===== config.mk =====
export PLATFORM = ihp-sg13g2
export DESIGN_NAME = win_capture_ctrl
export DESIGN_NICKNAME = d
export VERILOG_FILES = /design/src/rtl/win_capture_ctrl.sv
export SDC_FILE = /design/constraint.sdc
export NUM_CORES = 1
export LEC_CHECK = 0
export BUFFER_PORTS_ARGS = -buffer_cell sg13g2_buf_2
export CORE_MARGIN = 20
export CORE_UTILIZATION = 40
export CTS_CLUSTER_SIZE = 6
export DETAILED_ROUTE_END_ITERATION = 8
export PLACE_DENSITY = 0.66
export SYNTH_ARGS = -nofsm -noshare
export SYNTH_HDL_FRONTEND = slang
export SYNTH_SLANG_ARGS = --single-unit

===== constraint.sdc =====
create_clock -name CLK -period 2.85 [get_ports CLK]
set_clock_uncertainty 0.1 [all_clocks]
set_input_delay 0.1425 -clock CLK [delete_from_list [all_inputs] [get_ports CLK]]
set_output_delay 0.1425 -clock CLK [all_outputs]
set_load 0.02 [all_outputs]

===== src/rtl/win_capture_ctrl.sv =====
// rtl/win_capture_ctrl.sv - capture-window sequencer: pre-fill, arm, post-count, done; RAM write address gen.
// Optional auto-trigger timeout enabled by `define WIN_AUTO_TRIG_EN.
module win_capture_ctrl #(
    parameter int CNT_W      = 18,
    parameter int ADDR_W     = 10,
    parameter int AUTO_TICKS = 4096
) (
    input  logic              CLK,
    input  logic              nRST,
    input  logic              CLK_EN,
    input  logic              Start_Write,
    input  logic [CNT_W-1:0]  PRE_DATA,
    input  logic [CNT_W-1:0]  WIN_DATA,
    input  logic              trigger_event_in,
    output logic              Wr_En,
    output logic [ADDR_W-1:0] Wr_Addr,
    output logic [ADDR_W-1:0] Trig_Addr,
    output logic              Pre_Ready,
    output logic              Write_Ready,
    output logic              Wrapped,
    output logic              Auto_Trig,
    output logic [2:0]        State
);

    typedef enum logic [2:0] {
        S_IDLE  = 3'd0,
        S_PRE   = 3'd1,
        S_ARMED = 3'd2,
        S_POST  = 3'd3,
        S_DONE  = 3'd4
    } state_t;

    localparam logic [ADDR_W-1:0] ADDR_MAX = {ADDR_W{1'b1}};

    if (AUTO_TICKS < 1) begin : g_bad_auto_ticks
        $error("AUTO_TICKS must be at least 1");
    end

    state_t              state_q, state_d;
    logic [CNT_W-1:0]    precnt_q, precnt_d;
    logic [CNT_W-1:0]    postcnt_q, postcnt_d;
    logic [ADDR_W-1:0]   addr_q, addr_d;
    logic [ADDR_W-1:0]   trig_addr_q, trig_addr_d;
    logic                pre_rdy_q, pre_rdy_d;
    logic                wr_rdy_q, wr_rdy_d;
    logic                wrapped_q, wrapped_d;
    logic                active;
    logic                fire_real;
    logic                fire_auto;

    assign active    = (state_q == S_PRE) || (state_q == S_ARMED) || (state_q == S_POST);
    assign fire_real = (state_q == S_ARMED) && CLK_EN && trigger_event_in;

`ifdef WIN_AUTO_TRIG_EN
    localparam int AC_W = (AUTO_TICKS > 1) ? $clog2(AUTO_TICKS) : 1;
    localparam logic [AC_W-1:0] AUTO_LAST = AC_W'(AUTO_TICKS - 1);

    logic [AC_W-1:0] armcnt_q, armcnt_d;
    logic            auto_q, auto_d;

    // A real trigger on the timeout tick takes precedence over the forced one.
    assign fire_auto = (state_q == S_ARMED) && CLK_EN && !trigger_event_in
                       && (armcnt_q == AUTO_LAST);
`else
    assign fire_auto = 1'b0;
`endif

    always_ff @(posedge CLK or negedge nRST) begin
        if (!nRST) begin
            state_q <= S_IDLE;
        end else begin
            state_q <= state_d;
        end
    end

    always_comb begin
        state_d = state_q;
        if (!Start_Write) begin
            state_d = S_IDLE;
        end else begin
            case (state_q)
                S_IDLE:  state_d = S_PRE;
                S_PRE:   if (CLK_EN && (precnt_q == '0)) state_d = S_ARMED;
                S_ARMED: if (fire_real || fire_auto) state_d = S_POST;
                S_POST:  if (CLK_EN && (postcnt_q == '0)) state_d = S_DONE;
                S_DONE:  state_d = S_DONE;
                default: state_d = S_IDLE;
            endcase
        end
    end

    always_comb begin
        precnt_d    = precnt_q;
        postcnt_d   = postcnt_q;
        addr_d      = addr_q;
        trig_addr_d = trig_addr_q;
        pre_rdy_d   = pre_rdy_q;
        wr_rdy_d    = wr_rdy_q;
        wrapped_d   = wrapped_q;
`ifdef WIN_AUTO_TRIG_EN
        armcnt_d    = armcnt_q;
        auto_d      = auto_q;
`endif
        if (!Start_Write) begin
            precnt_d  = PRE_DATA;
            postcnt_d = WIN_DATA;
            addr_d    = '0;
            pre_rdy_d = 1'b0;
            wr_rdy_d  = 1'b0;
            wrapped_d = 1'b0;
`ifdef WIN_AUTO_TRIG_EN
            armcnt_d  = '0;
            auto_d    = 1'b0;
`endif
        end else begin
            // Window lengths are captured on leaving IDLE and frozen for the run.
            if (state_q == S_IDLE) begin
                precnt_d  = PRE_DATA;
                postcnt_d = WIN_DATA;
            end
            if (CLK_EN && active) begin
                addr_d = addr_q + 1'b1;
                if (addr_q == ADDR_MAX) wrapped_d = 1'b1;
            end
            if ((state_q == S_PRE) && CLK_EN) begin
                if (precnt_q == '0) begin
                    pre_rdy_d = 1'b1;
`ifdef WIN_AUTO_TRIG_EN
                    armcnt_d  = '0;
`endif
                end else begin
                    precnt_d = precnt_q - 1'b1;
                end
            end
            if ((state_q == S_ARMED) && CLK_EN) begin
                if (fire_real || fire_auto) trig_addr_d = addr_q;
`ifdef WIN_AUTO_TRIG_EN
                armcnt_d = armcnt_q + 1'b1;
                if (fire_auto) auto_d = 1'b1;
`endif
            end
            if ((state_q == S_POST) && CLK_EN) begin
                if (postcnt_q == '0) wr_rdy_d = 1'b1;
                else                 postcnt_d = postcnt_q - 1'b1;
            end
        end
    end

    always_ff @(posedge CLK or negedge nRST) begin
        if (!nRST) begin
            precnt_q    <= '0;
            postcnt_q   <= '0;
            addr_q      <= '0;
            trig_addr_q <= '0;
            pre_rdy_q   <= 1'b0;
            wr_rdy_q    <= 1'b0;
            wrapped_q   <= 1'b0;
`ifdef WIN_AUTO_TRIG_EN
            armcnt_q    <= '0;
            auto_q      <= 1'b0;
`endif
        end else begin
            precnt_q    <= precnt_d;
            postcnt_q   <= postcnt_d;
            addr_q      <= addr_d;
            trig_addr_q <= trig_addr_d;
            pre_rdy_q   <= pre_rdy_d;
            wr_rdy_q    <= wr_rdy_d;
            wrapped_q   <= wrapped_d;
`ifdef WIN_AUTO_TRIG_EN
            armcnt_q    <= armcnt_d;
            auto_q      <= auto_d;
`endif
        end
    end

    always_comb begin
        Wr_En       = CLK_EN && active;
        Wr_Addr     = addr_q;
        Trig_Addr   = trig_addr_q;
        Pre_Ready   = pre_rdy_q;
        Write_Ready = wr_rdy_q;
        Wrapped     = wrapped_q;
        State       = state_q;
`ifdef WIN_AUTO_TRIG_EN
        Auto_Trig   = auto_q;
`else
        Auto_Trig   = 1'b0;
`endif
    end

endmodule


* After elaboration in Yosys (flattened, before gate mapping)
Cells that the tools add are included.
** Storage, ports and cells
- Bits in registers :: 62
- Input port bits :: 41
- Output and inout bits :: 28
- Logic and storage cells :: 66
** Cells by class
- $add $sub $neg :: 3
- Equality and inequality tests :: 14
- Mux-type cells :: 24
- Reduce and logical (&&, ||, !) cells :: 17
** Operators with widths (count)
- 18-bit two-way mux :: 8
- 18-bit zero test :: 2
- 18-bit by 1-bit subtractor with 18-bit output, second input constant :: 2
- 10-bit two-way mux :: 2
- 3-bit case mux with 5 select lines :: 1
- 3-bit two-way mux :: 4
- 2-bit by 1-bit inequality test with 1-bit output, second input constant :: 6
- 10-bit by 1-bit adder with 10-bit output, second input constant :: 1
- 10-bit == test, second input constant :: 1
- 1-bit two-way mux :: 9
- 1-bit logical AND :: 7
- 3-bit by 2-bit == test with 1-bit output, second input constant :: 2
- 3-bit by 2-bit inequality test with 1-bit output, second input constant :: 2
- 2-bit AND reduction :: 3
- 3-bit AND reduction :: 2
- 3-bit by 1-bit == test with 1-bit output, second input constant :: 1
- 3-bit == test, second input constant :: 1
- 3-bit zero test :: 1
- 3-bit inequality test, second input constant :: 1
- 1-bit logical OR :: 2

* Longest topological paths before layout
Gate-level depths: netlist of run 1.
- Depth in word-level cells :: 6
- Gate-level depth with buffers :: 8
- Depth with buffers taken out :: 5

* Worst setup path before layout of run 1
No wires, ideal clock.
- Kind :: register to register
- From :: reg precnt_q[0]
- To :: reg precnt_q[10]
- Setup time :: 0.140 ns
- Arrival time :: 1.221 ns
- Data required time :: 2.610 ns
- Setup slack :: 1.389 ns
- Stages on the path, launching flop included :: 8
- Buffers on the path :: 2
- Period minus slack after synthesis :: 1.461 ns
- Path through :: dfrbpq_1 buf_8 or4_1 nor4_2 a21o_2 buf_8 o21ai_1 a221oi_1
** On the way
- Word-level cells in the longest chain between the ends :: 4
- Elaborated cells between the ends (all ways) :: 5
- Classes of those cells :: add/sub: 1; mux: 3; reduce/logical: 1
** Ends and longest elaborated chain
- from (decl) :: line 40 : logic [CNT_W-1:0] precnt_q, precnt_d;
- from (signal assigned) :: line 163 : precnt_q <= precnt_d;
- 18-bit by 1-bit subtractor with 18-bit output / 18-bit zero test (equally long branches) :: line 132, 126
- 18-bit two-way mux (*) :: line 126 : if (precnt_q == '0) begin
- 18-bit two-way mux (*) :: line 125 : if ((state_q == S_PRE) && CLK_EN) begin
- 18-bit two-way mux (*) :: line 104 : if (!Start_Write) begin
- via precnt_d[10] :: line 40
Mark *: on every way through the listed nets, which the timed path passes. The rest lies on a longest branch.
A chain may end at the register's enable or synchronous reset.

* Worst setup path in the final report of run 1
- From :: in Start_Write
- To :: reg postcnt_q[5]
** On the way
- Word-level cells in the longest chain between the ends :: 1
** Ends and longest elaborated chain
- from (decl) :: line 11 : input logic Start_Write,
- 18-bit two-way mux :: line 104
- via postcnt_d[5] :: line 41 : logic [CNT_W-1:0] postcnt_q, postcnt_d;
- to (signal assigned) :: line 164 : postcnt_q <= postcnt_d;
- to (decl) :: line 41
The timed path passes the listed nets, and every way through them passes these cells.

==> flow_metrics.env, run 1 <==
export IMPL_outcome="finished, violations left"
export IMPL_violations="max-fanout violations"
export IMPL_drc_errors=0
export IMPL_fp_dieW_um=166
export IMPL_synthesis_area_sq_um=6320
export IMPL_grt_setup_unrepaired="no"
export IMPL_hold_viol_final=0
export IMPL_ys_seq_area_share_pct=48.0
export IMPL_worstPathMaxFanout=8
export IMPL_netlist_area_leader_share_pct=48.0
export IMPL_grt_pass1_vias=3430
export IMPL_worstPathRequired_ns=2.93
export IMPL_avgSynthCellArea_sq_um=16.0
export IMPL_ys_top_cells_by_count="dfrbpq_1 (62), nor2_1 (57), inv_1 (36), o21ai_1 (31), a221oi_1 (26)"
export IMPL_seqCellArea_sq_um=3040
export IMPL_gp_congestion=0.525
export IMPL_antenna_found_initial=0
export IMPL_path_class="input port to flip-flop"
export IMPL_grt_pass1_wl_um=21300
export IMPL_synth_top_flop_cell="dfrbpq_1"
export IMPL_port_buffers=67
export IMPL_slew_limit_headroom_pct=76.1
export IMPL_max_cap_viol_count=0
export IMPL_cts_tree="done"
export IMPL_fp_dieH_um=166
export IMPL_synth_cells=396
export IMPL_die_area_sq_um=27500
export IMPL_worst_pin_slew_ns=0.600
export IMPL_hold_path_class="input port to flip-flop"
export IMPL_htreeDepth=4
export IMPL_grt_max_degree=17
export IMPL_first_iter_violations=106
export IMPL_grt_usage_pct=6.62
export IMPL_start_util_pct=41.7
export IMPL_root_buffer="buf_4"
export IMPL_min_period_ns=1.93
export IMPL_ant_nets=0
export IMPL_synth_most_common_cell="dfrbpq_1"
export IMPL_final_nets=573
export IMPL_rows=32
export IMPL_io_pins=69
export IMPL_layout_cells_non_filler=532
export IMPL_cts_made_buffers=17
export IMPL_dp_cells=473
export IMPL_synthTopCellsByArea="dfrbpq_1 (48%), nor2_1 (6.5%), a221oi_1 (6.0%)"
export IMPL_overflow=0
export IMPL_synth_top_area_cell="dfrbpq_1"
export IMPL_clock_path_buffers=2
export IMPL_cts_resized=0
export IMPL_wl_per_cell_um=24.6
export IMPL_insertion_delay_ns=0.33
export IMPL_vdd_ir_drop_worst_v=0.00606
export IMPL_drv_fanout=1
export IMPL_clkTransAtPathRegs_ns=0.03
export IMPL_clock_fmax_mhz=519
export IMPL_cp_start_kind="input port"
export IMPL_finalSetupViolCount=0
export IMPL_vias=3235
export IMPL_avgViaCountPerCell=6.08
export IMPL_final_util_pct=52.9
export IMPL_p_leak_nw=497
export IMPL_syn_to_final_growth_pct=26.6
export IMPL_drive_above_1_share_pct=16.9
export IMPL_synth_seq_cells=62
export IMPL_final_period_utilization_pct=67.7
export IMPL_fill_cells=856
export IMPL_end_kind="flip-flop"
export IMPL_drt_total_wl_um=13100
export IMPL_coreArea_sq_um=15200
export IMPL_dp_hpwl_um=10100
export IMPL_postCtsSetupBuffers=0
export IMPL_synth_net_count=437
export IMPL_yosys_warnings=1
export IMPL_ff2ff_setup_slack_ns=0.96
export IMPL_power_density_nw_per_um2=261
export IMPL_slew_viol_final=0
export IMPL_drtPass1Iterations=4
export IMPL_n_antenna_cell=0
export IMPL_clock_sinks=62
export IMPL_tns_ns=0
export IMPL_nWellTaps=0
export IMPL_synth_cell_types=35
export IMPL_worstPathArrival_ns=2.01
export IMPL_multi_input_comb_area_sq_um=2900
## cell families (layout without fill, tap and decap cells)
family | count (synthesis) | after routing | synth area share (%)
multiplexers | 12 | 12 | 3.44
other | 1 | 1 | 0.115
flip-flops | 62 | 62 | 48.0
AND/OR/NAND/NOR | 175 | 175 | 25.5
AO/OA/AOI/OAI | 79 | 79 | 14.0
buffers and inverters | 54 | 190 | 5.97
XOR/XNOR | 13 | 13 | 2.98
## flip-flops by register name (all words and copies together) (netlist names)
signal / flops
postcnt_q: 18
precnt_q: 18
Trig_Addr: 10
Wr_Addr: 10
State: 3
Pre_Ready: 1
Wrapped: 1
Write_Ready: 1
## stage by stage
step / total power, mW / area (sq um) / setup slack (ns) / hold slack, ns
3_5_place_dp: 1.41 / 6950 / 0.940 / 0.181
6_report: 2.09 / 8010 / 0.922 / 0.0536
5_1_grt: 2.17 / 8010 / 0.740 / 0.0460
4_1_cts: 2.11 / 8010 / 0.929 / 0.0248
2_1_floorplan: 1.35 / 6330 / 1.39 / 0.140
3_3_place_gp: 1.40 / 6950 / 1.07 / 0.184
## final timing paths
| check | startpoint | endpoint | cells past startpoint |
|---|---|---|---|
| worst max-delay path | Start_Write | postcnt_q[5] | 11 |
| worst max register to register | State[2] | postcnt_q[5] | 9 |
| max in group asynchronous | nRST | precnt_q[9] | 4 |
| min in group asynchronous | nRST | Wr_Addr[8] | 2 |
| worst min register to register | precnt_q[17] | precnt_q[17] | 2 |
| worst min-delay path | CLK_EN | Write_Ready | 5 |
## where the power goes
| part | switching, mW | internal (mW) | total (mW) |
|---|---|---|---|
| combinational | 0.0871 | 0.0886 | 0.176 |
| sequential | 0.0352 | 1.22 | 1.26 |
| clock | 0.236 | 0.424 | 0.660 |
## timing repair
action / 4_1_cts / 5_1_grt
hold buffers: 40 / 0
endpoints found under the hold margin: 40 / 0
endpoints found under the setup margin: 0 / 0
## critical path, cell delays in order
cell	delay, ns
dlygate4sd3_1	0.36
buf_2	0.12
inv_1	0.12
buf_1	0.17
nor2_1	0.13
buf_1	0.16
a22oi_1	0.23
buf_1	0.18
buf_1	0.19
o21ai_1	0.08
a221oi_1	0.13
## final cells by class
class,count,area share (%)
Sequential cell,62,37.9
Multi-Input combinational cell,279,36.2
Timing Repair Buffer,135,18.3
Clock buffer,17,4.89
Inverter,36,2.45
Clock inverter,2,0.136
Tie cell,1,0.0906
## per-layer routing
metal   track usage (%)  wire length [um]
Metal2             16.2              6790
Metal5                0                 0
Metal3             10.8              5990
Metal4            0.114               331
## placed cells by master (no fill, tap or decap), types with 5 or more instances in the layout
cell type and count:
and3_1 6, a22oi_1 5, a21oi_1 13, and2_1 13, dlygate4sd3_1 40, or4_1 6
or3_1 6, buf_1 28, dfrbpq_1 62, nand2_1 18, nor2_1 57, nor4_1 15
nand3_1 8, xnor2_1 9, buf_2 67, mux2_1 12, o21ai_1 31, a221oi_1 26
nor3_1 24, buf_8 16, nand2b_1 6, inv_1 38
(Power assumes the default switching activity.)
==> run 2: changes to the inputs <==
- clock period: 2.85 -> 2 ns (I/O delays scaled with it)
==> flow_metrics.env, run 2 (synthesis results as in run 1) <==
export IMPL_vias=3324
export IMPL_syn_to_final_growth_pct=27.6
export IMPL_wl_per_cell_um=24.6
export IMPL_violations="max-fanout violations"
export IMPL_finalPower_mw=3.00
export IMPL_layout_commonest_cell="buf_2"
export IMPL_root_buffer="buf_4"
export IMPL_wl_metal3_um=6040
export IMPL_finalSetupViolCount=0
export IMPL_drive_above_1_share_pct=17.3
export IMPL_grt_setup_unrepaired="no"
export IMPL_grt_usage_pct=6.60
export IMPL_slew_viol_final=0
export IMPL_drt_metal2_wl_um=6930
export IMPL_cts_tree="done"
export IMPL_cp_start_kind="flip-flop"
export IMPL_worst_hold_path_endpoint="Write_Ready"
export IMPL_drt_total_wl_um=13200
export IMPL_coreArea_sq_um=15200
export IMPL_grt_max_degree=17
export IMPL_reg2reg_to="State[0]"
export IMPL_postCtsSetupBuffers=0
export IMPL_grt_pass1_vias=3479
export IMPL_overflow=0
export IMPL_clock_path_buffers=2
export IMPL_final_cell_mix="buf_2 (70), dfrbpq_1 (62), nor2_1 (57)"
export IMPL_final_period_utilization_pct=92.6
export IMPL_path_class="flip-flop to flip-flop"
export IMPL_power_density_nw_per_um2=371
export IMPL_hold_path_class="flip-flop to flip-flop"
export IMPL_p_leak_nw=492
export IMPL_hold_viol_final=0
export IMPL_tns_ns=0
export IMPL_drc_errors=0
export IMPL_max_cap_viol_count=0
export IMPL_worstPathArrival_ns=1.96
export IMPL_cts_made_buffers=17
export IMPL_reg_largest_list="postcnt_q: 18 flops, precnt_q: 18 flops"
export IMPL_metal4_length_um=262
export IMPL_clkTransAtPathRegs_ns=0.03
export IMPL_worst_pin_slew_ns=0.421
export IMPL_worstRegToRegCells=6
export IMPL_insertion_delay_ns=0.33
export IMPL_avgViaCountPerCell=6.19
export IMPL_start_util_pct=41.7
export IMPL_antenna_found_initial=0
export IMPL_fp_dieH_um=166
export IMPL_worstPathMaxFanout=8
export IMPL_die_area_sq_um=27500
export IMPL_outcome="finished, violations left"
export IMPL_ant_nets=0
export IMPL_fp_dieW_um=166
export IMPL_n_antenna_cell=0
export IMPL_grt_pass1_wl_um=21300
export IMPL_final_nets=578
export IMPL_hold_path_depth=2
export IMPL_hp_start="Write_Ready"
export IMPL_first_iter_violations=191
export IMPL_htreeDepth=4
export IMPL_clock_sinks=62
export IMPL_clock_fmax_mhz=540
export IMPL_io_pins=69
export IMPL_slew_limit_headroom_pct=83.2
export IMPL_r2r_start="precnt_q[1]"
export IMPL_vdd_ir_drop_worst_v=0.00469
export IMPL_dp_hpwl_um=10100
export IMPL_nWellTaps=0
export IMPL_drv_fanout=1
export IMPL_gp_congestion=0.523
export IMPL_port_buffers=67
export IMPL_end_kind="flip-flop"
export IMPL_ff2ff_setup_slack_ns=0.15
export IMPL_rows=32
export IMPL_drtPass1Iterations=4
export IMPL_min_period_ns=1.85
export IMPL_worstPathRequired_ns=2.11
run 2: cell types whose count changed in the layout (fill, tap and decap cells not counted), sizes merged:
cell         delta
dlygate4sd3     +2
buf             +3
run 2: where the power goes:
part           internal (mW)  total [mW]  switching [mW]
Sequential              1.74        1.79          0.0511
Combinational          0.129       0.255           0.126
Clock                  0.604       0.951           0.347
run 2: cell type report:
cell class                 instances  area [sq um]
clock buffer                      17           392
multi-input combinational        279          2900
fill                             865          7080
timing repair buffer             140          1520
clock inverter                     2          10.9
inverter                          36           196
tie                                1          7.26
sequential                        62          3040
run 2: stage by stage:
step | cell area (sq um) | instances | util, % | worst slack [ns] | hold slack (ns)
finish | 8070 | 537 | 53.3 | 0.149 | 0.190
global route | 8070 | 537 | 53.3 | 0.0789 | 0.206
CTS | 8070 | 537 | 53.3 | 0.200 | 0.195
detailed placement | 6980 | 476 | 46.1 | 0.292 | 0.182
global placement | 6980 | 476 | 46.1 | 0.373 | 0.177
floorplan | 6330 | 396 | - | 0.539 | 0.0970
run 2: routing by layer:
metal / vias to the layer above / part of all wire, % / GRT usage [%]
Metal1: 1733 / - / -
Metal2: 1528 / 52 / 16.5
Metal3: 63 / 46 / 10.5
Metal4: 0 / 2.0 / 0.0162
Metal5: - / 0 / 0
run 2: worst max path at each step:
stage	endpoint	depth (start not counted)	from
6_report	State[0]	6	precnt_q[1]
5_1_grt	State[0]	6	precnt_q[1]
4_1_cts	State[0]	6	precnt_q[1]
3_5_place_dp	postcnt_q[1]	7	State[0]
3_3_place_gp	postcnt_q[4]	6	postcnt_q[3]
2_1_floorplan	precnt_q[10]	7	precnt_q[0]
run 2: worst max-delay path, cell delays in order, from the launching register on:
cell	delay [ns]
dfrbpq_1	0.22
or4_1	0.29
nor4_2	0.34
and2_1	0.20
mux2_1	0.11
a221oi_1	0.07
dlygate4sd3_1	0.40
run 2: timing repair:
item	in CTS	in global routing
hold buffers	42	0
gates resized for setup	0	0
endpoints found under the hold margin	47	0
